<file path="config.mk">
export PLATFORM = asap7
export DESIGN_NAME = bram_port_arbiter
export DESIGN_NICKNAME = d
export VERILOG_FILES = /design/src/rtl/bram_port_arbiter.sv
export SDC_FILE = /design/constraint.sdc
export NUM_CORES = 1
export LEC_CHECK = 0
export BUFFER_PORTS_ARGS = -buffer_cell BUFx2_ASAP7_75t_R
export CORE_ASPECT_RATIO = 0.8
export CORE_MARGIN = 1
export CORE_UTILIZATION = 51
export CORNER = BC
export CTS_CLUSTER_SIZE = 8
export DETAILED_ROUTE_END_ITERATION = 6
export PLACE_DENSITY = 0.95
export SLEW_MARGIN = 20
export SYNTH_ARGS = -nofsm -noshare
export SYNTH_HDL_FRONTEND = slang
export SYNTH_SLANG_ARGS = --single-unit
export TNS_END_PERCENT = 5
</file>
<file path="constraint.sdc">
# times in ps, capacitances in fF
create_clock -name clk_i -period 520 [get_ports clk_i]
set_input_delay 52 -clock clk_i [delete_from_list [all_inputs] [get_ports clk_i]]
set_output_delay 52 -clock clk_i [all_outputs]
set_load 2 [all_outputs]
</file>
<file path="src/rtl/bram_port_arbiter.sv">
// Round-robin arbiter sharing one single-port BRAM between N_REQ clients,
// with bounded bursts and a tag pipeline that routes read data to its issuer.
module bram_port_arbiter #(
    parameter int N_REQ           = 2,
    parameter int ADDRESS_WIDTH   = 13,
    parameter int BRAM_DATA_WIDTH = 32,
    parameter int RD_LATENCY      = 2,
    parameter int MAX_BURST       = 16
) (
    input  logic                                 clk_i,
    input  logic                                 rst_i,
    input  logic [N_REQ-1:0]                     req_i,
    input  logic [N_REQ-1:0]                     we_i,
    input  logic [N_REQ*ADDRESS_WIDTH-1:0]       addr_i,
    input  logic [N_REQ*BRAM_DATA_WIDTH-1:0]     wdata_i,
    output logic [N_REQ-1:0]                     gnt_o,
    output logic [N_REQ-1:0]                     rvalid_o,
    output logic [BRAM_DATA_WIDTH-1:0]           rdata_o,
    output logic [ADDRESS_WIDTH-1:0]             bram_addr,
    output logic                                 bram_en,
    output logic                                 bram_we,
    output logic [BRAM_DATA_WIDTH-1:0]           bram_data_in,
    input  logic [BRAM_DATA_WIDTH-1:0]           bram_data_out
);

    localparam int IDW  = (N_REQ > 1) ? $clog2(N_REQ) : 1;
    localparam int CNTW = $clog2(MAX_BURST + 1);

    typedef enum logic {ARB, OWN} state_t;

    state_t                          state;
    logic [IDW-1:0]                  owner;
    logic [IDW-1:0]                  rr_ptr;
    logic [IDW-1:0]                  next_owner;
    logic                            found;
    logic [CNTW-1:0]                 beat_cnt;
    logic [ADDRESS_WIDTH-1:0]        addr_q;
    logic [BRAM_DATA_WIDTH-1:0]      data_q;
    logic [ADDRESS_WIDTH-1:0]        owner_addr;
    logic [BRAM_DATA_WIDTH-1:0]      owner_wdata;
    logic                            beat;
    logic                            release_now;
    logic [RD_LATENCY-1:0][IDW:0]    tag_pipe;

    function automatic logic [IDW-1:0] wrap_inc(input logic [IDW-1:0] id);
        return (int'(id) == N_REQ - 1) ? '0 : id + 1'b1;
    endfunction

    assign owner_addr  = addr_i[owner*ADDRESS_WIDTH +: ADDRESS_WIDTH];
    assign owner_wdata = wdata_i[owner*BRAM_DATA_WIDTH +: BRAM_DATA_WIDTH];
    assign beat        = (state == OWN) && req_i[owner];
    // The beat that fills the burst is still performed before releasing.
    assign release_now = !req_i[owner] || (beat_cnt == CNTW'(MAX_BURST - 1));

    always_comb begin
        found      = 1'b0;
        next_owner = '0;
        for (int i = 0; i < N_REQ; i++) begin
            if (!found && req_i[(int'(rr_ptr) + i) % N_REQ]) begin
                found      = 1'b1;
                next_owner = IDW'((int'(rr_ptr) + i) % N_REQ);
            end
        end
    end

    always_ff @(posedge clk_i or posedge rst_i) begin
        if (rst_i) begin
            state    <= ARB;
            owner    <= '0;
            rr_ptr   <= '0;
            beat_cnt <= '0;
            gnt_o    <= '0;
            addr_q   <= '0;
            data_q   <= '0;
            tag_pipe <= '0;
        end else begin
            tag_pipe[0] <= {beat & ~we_i[owner], owner};
            for (int i = 1; i < RD_LATENCY; i++) begin
                tag_pipe[i] <= tag_pipe[i-1];
            end
            if (beat) begin
                addr_q   <= owner_addr;
                data_q   <= owner_wdata;
                beat_cnt <= beat_cnt + CNTW'(1);
            end
            case (state)
                ARB: begin
                    if (found) begin
                        owner    <= next_owner;
                        beat_cnt <= '0;
                        gnt_o    <= N_REQ'(1) << next_owner;
                        state    <= OWN;
                    end
                end
                OWN: begin
                    if (release_now) begin
                        gnt_o  <= '0;
                        rr_ptr <= wrap_inc(owner);
                        state  <= ARB;
                    end
                end
                default: state <= ARB;
            endcase
        end
    end

    // Address and data hold their last beat values between accesses.
    assign bram_en      = beat;
    assign bram_we      = beat & we_i[owner];
    assign bram_addr    = beat ? owner_addr  : addr_q;
    assign bram_data_in = beat ? owner_wdata : data_q;
    assign rdata_o      = rst_i ? '0 : bram_data_out;

    always_comb begin
        rvalid_o = '0;
        if (tag_pipe[RD_LATENCY-1][IDW]) begin
            rvalid_o[tag_pipe[RD_LATENCY-1][IDW-1:0]] = 1'b1;
        end
    end

endmodule
</file>
==> results.py <==
metrics = {
    "outcome": {
        "status": "complete, no violations",
    },
    "synthesis": {
        "synth_comb_area_leader": "simple AND/OR/NAND/NOR gates",
        "synth_seq_cells": 59,
        "synth_top_area_share_pct": 43.83,
        "synth-simple-area-share_pct": 25.00,
        "synth_top_cell_by_area": "DFFASRHQNx1",
        "syn_area_um2": 51.03,
        "yosys_warnings": 1,
        "synth.avg_cell_area_um2": 0.1269,
        "synth.area.top_cells": "DFFASRHQNx1, AND2x2, OA21x2",
        "yosys.cell_types.count": 27,
        "synthAdderAreaFrac_pct": 0,
        "synth_xor_area_share_pct": 0,
        "synth.yosys.seq_area_share_pct": 43.83,
        "synth_compound_area_share_pct": 21.11,
        "syn_inst": 402,
    },
    "clock_network": {
        "clk_path_buf_depth": 2,
        "cts_tree": "built",
        "cts.htree.levels": 3,
        "cts_post_setup_buffers_inserted": 0,
        "clk-insertion-delay-late_ps": 45,
        "cts_buffers": 9,
        "clock-sinks": 59,
        "path_clk_slew_ps": 16,
        "cts_hold_buf": 0,
        "cts_resized": 0,
        "clock-root-buffer": "BUFx4",
    },
    "timing": {
        "setup_tns_ps": 0,
        "period_minus_slack_ps": 370.8,
        "setup_viol": 0,
        "tightest_slew_ps": 109.2,
        "fin_worst_skew_ps": 3.162,
        "slew_violations": 0,
        "fin_ws_ps": 149.2,
        "max_freq_mhz": 2697,
        "finalHoldViolations": 0,
        "period_share_pct": 71.31,
        "slew_headroom_pct": 65.87,
        "rsz0062_at_grt": "false",
    },
    "layout": {
        "antenna_cells": 0,
        "drive_above_1_share_pct": 55.44,
        "final_util_pct": 74.11,
        "multi_input_area_um2": 23.53,
        "nets": 786,
        "area_delta_synth_final_pct": 39.57,
        "seqCellArea_um2": 22.37,
        "fillCellCount": 494,
    },
    "floorplan": {
        "die_w_um": 13.18,
        "core_um2": 96.11,
        "num_rows": 32,
        "die_area_um2": 144.3,
        "io_pins": 211,
        "initial_core_util_pct": 53.09,
        "die_y_um": 10.95,
    },
    "route": {
        "drt-wirelength-per-cell_um": 1.807,
        "drtIter0Drc": 68,
        "viasPerCell": 6.380,
        "first_pass_iters": 5,
        "via_count": 4632,
        "antenna_left": 0,
        "wirelength_mm": 1.312,
        "drcViolationCount": 0,
    },
    "setup_path": {
        "reg2reg_depth": 6,
        "cp.required_ps": 468,
        "cp_max_fo": 49,
        "cp-start-kind": "flop",
        "crit_type": "flop to output port",
        "endpoint_kind": "output port",
        "arrival_ps": 319,
    },
    "global_routing": {
        "grt_usage_pct": 11.07,
        "grt_pass1_vias": 4433,
        "grt_overflow": 0,
        "grt_pass1_wl_mm": 2.095,
        "grt_max_degree": 92,
    },
    "pwr": {
        "power.switching_uw": 445.3,
        "combPwrFrac_pct": 60.3,
        "peakVddDrop_mv": 6.667,
        "p_seq_share_pct": 27.8,
        "p_clk_share_pct": 11.9,
        "power.internal_uw": 728.0,
        "p_per_area_mw_per_mm2": 16470,
        "p_leak_nw": 38.51,
        "swShare_pct": 37.95,
    },
    "placement": {
        "post-place-ws_ps": 200.8,
        "dp_hpwl_mm": 1.023,
        "gp_congestion": 0.5840,
        "port_buffers": 210,
    },
    "min_path": {
        "hold_class": "primary input to async pin",
    },
    "flow_run": {
        "maxCapViolCount": 0,
    },
}
[power groups by stage]
stage	clock network (mW)	logic, mW	registers [mW]
3_3_place_gp	0	0.691	0.331
3_5_place_dp	0	0.704	0.332
6_report	0.139	0.708	0.326
2_1_floorplan	0	0.543	0.329
5_1_grt	0.146	0.738	0.330
4_1_cts	0.140	0.706	0.327
[synthesized netlist by cell type]
cell / count
AND2x2: 82
AND2x4: 1
AND3x1: 3
AND4x1: 3
AO21x1: 53
AO21x2: 1
AO22x1: 1
AO31x2: 1
AO32x1: 1
AOI211x1: 1
AOI21x1: 3
BUFx12f: 1
BUFx2: 24
BUFx3: 3
BUFx4f: 1
BUFx6f: 1
DFFASRHQNx1: 59
INVx1: 57
INVx2: 1
NAND2x1: 1
NOR2x1: 4
OA211x2: 1
OA21x2: 47
OAI21x1: 1
OR3x1: 48
OR5x1: 2
TIEHIx1: 1
[worst paths after layout]
| kind | startpoint | endpoint | slack, ps |
|---|---|---|---|
| setup / recovery | owner$_DFFE_PP0P_ | bram_data_in[13] | 149 |
| hold / removal | rst_i | data_q[6]$_DFF_PP0_ | 25 |
| setup reg to reg | owner$_DFFE_PP0P_ | data_q[13]$_DFF_PP0_ | 253 |
| hold reg to reg | tag_pipe[0]$_DFF_PP0_ | tag_pipe[2]$_DFF_PP0_ | 30 |
| max in group asynchronous | rst_i | data_q[29]$_DFF_PP0_ | 434 |
| min in group clk_i | tag_pipe[0]$_DFF_PP0_ | tag_pipe[2]$_DFF_PP0_ | 30 |
[through the flow]
stage	cells	power, mW	area [µm²]	hold slack (ps)
global placement	707	1.022	68.48	31.06
global route	726	1.214	71.22	23.65
floorplan	460	0.8713	53.57	30.83
detailed placement	709	1.037	68.83	31.73
finish	726	1.173	71.22	24.54
CTS	724	1.174	70.58	29.57
[registers in the layout, indices dropped and copies added, names as in the netlist]
name and flops:
addr_q 13, beat_cnt 5, data_q 32, gnt_o 2, owner 1, rr_ptr 1
state 1, tag_pipe 4
[area by class of cell]
type	instances	area share, %
Clock buffer	12	2.108
Clock inverter	3	0.3480
Inverter	58	3.603
Multi-Input combinational cell	254	33.04
Sequential cell	59	31.40
Tap cell	64	2.620
Tie cell	59	3.623
Timing Repair Buffer	217	23.25
[metal layers]
layer / track usage, % / vias to the layer above / wire length (µm)
M7: 0 / - / 0
M6: 0 / 0 / 0
M5: 5.323 / 0 / 97
M4: 5.120 / 109 / 204
M3: 20.04 / 444 / 572
M2: 24.53 / 2328 / 438
M1: - / 1751 / -
[cell usage in the layout, fill, tap and decap left out, drive strengths merged]
master | Yosys | layout
AND2 | 83 | 83
AND3 | 3 | 3
AND4 | 3 | 3
AO21 | 54 | 54
AO22 | 1 | 1
AO31 | 1 | 1
AO32 | 1 | 1
AOI21 | 3 | 3
AOI211 | 1 | 1
BUF | 30 | 229
DFFASRHQN | 59 | 59
INV | 58 | 61
NAND2 | 1 | 1
NOR2 | 4 | 4
OA21 | 47 | 47
OA211 | 1 | 1
OAI21 | 1 | 1
OR3 | 48 | 48
OR5 | 2 | 2
TIEHI | 1 | 59
[critical path, stage by stage (launching register included)]
cell	delay, ps
DFFASRHQNx1	40
BUFx3	41
INVx2	13
BUFx3	38
AO21x2	42
AND2x4	37
OA21x2	31
BUFx2	16
[logic make-up after synthesis]
group | after synthesis
other | 1
flip-flops | 59
AND/OR/NAND/NOR | 144
AO/OA/AOI/OAI | 110
buffers and inverters | 88
No activity file was read; power rests on OpenSTA's default activity.
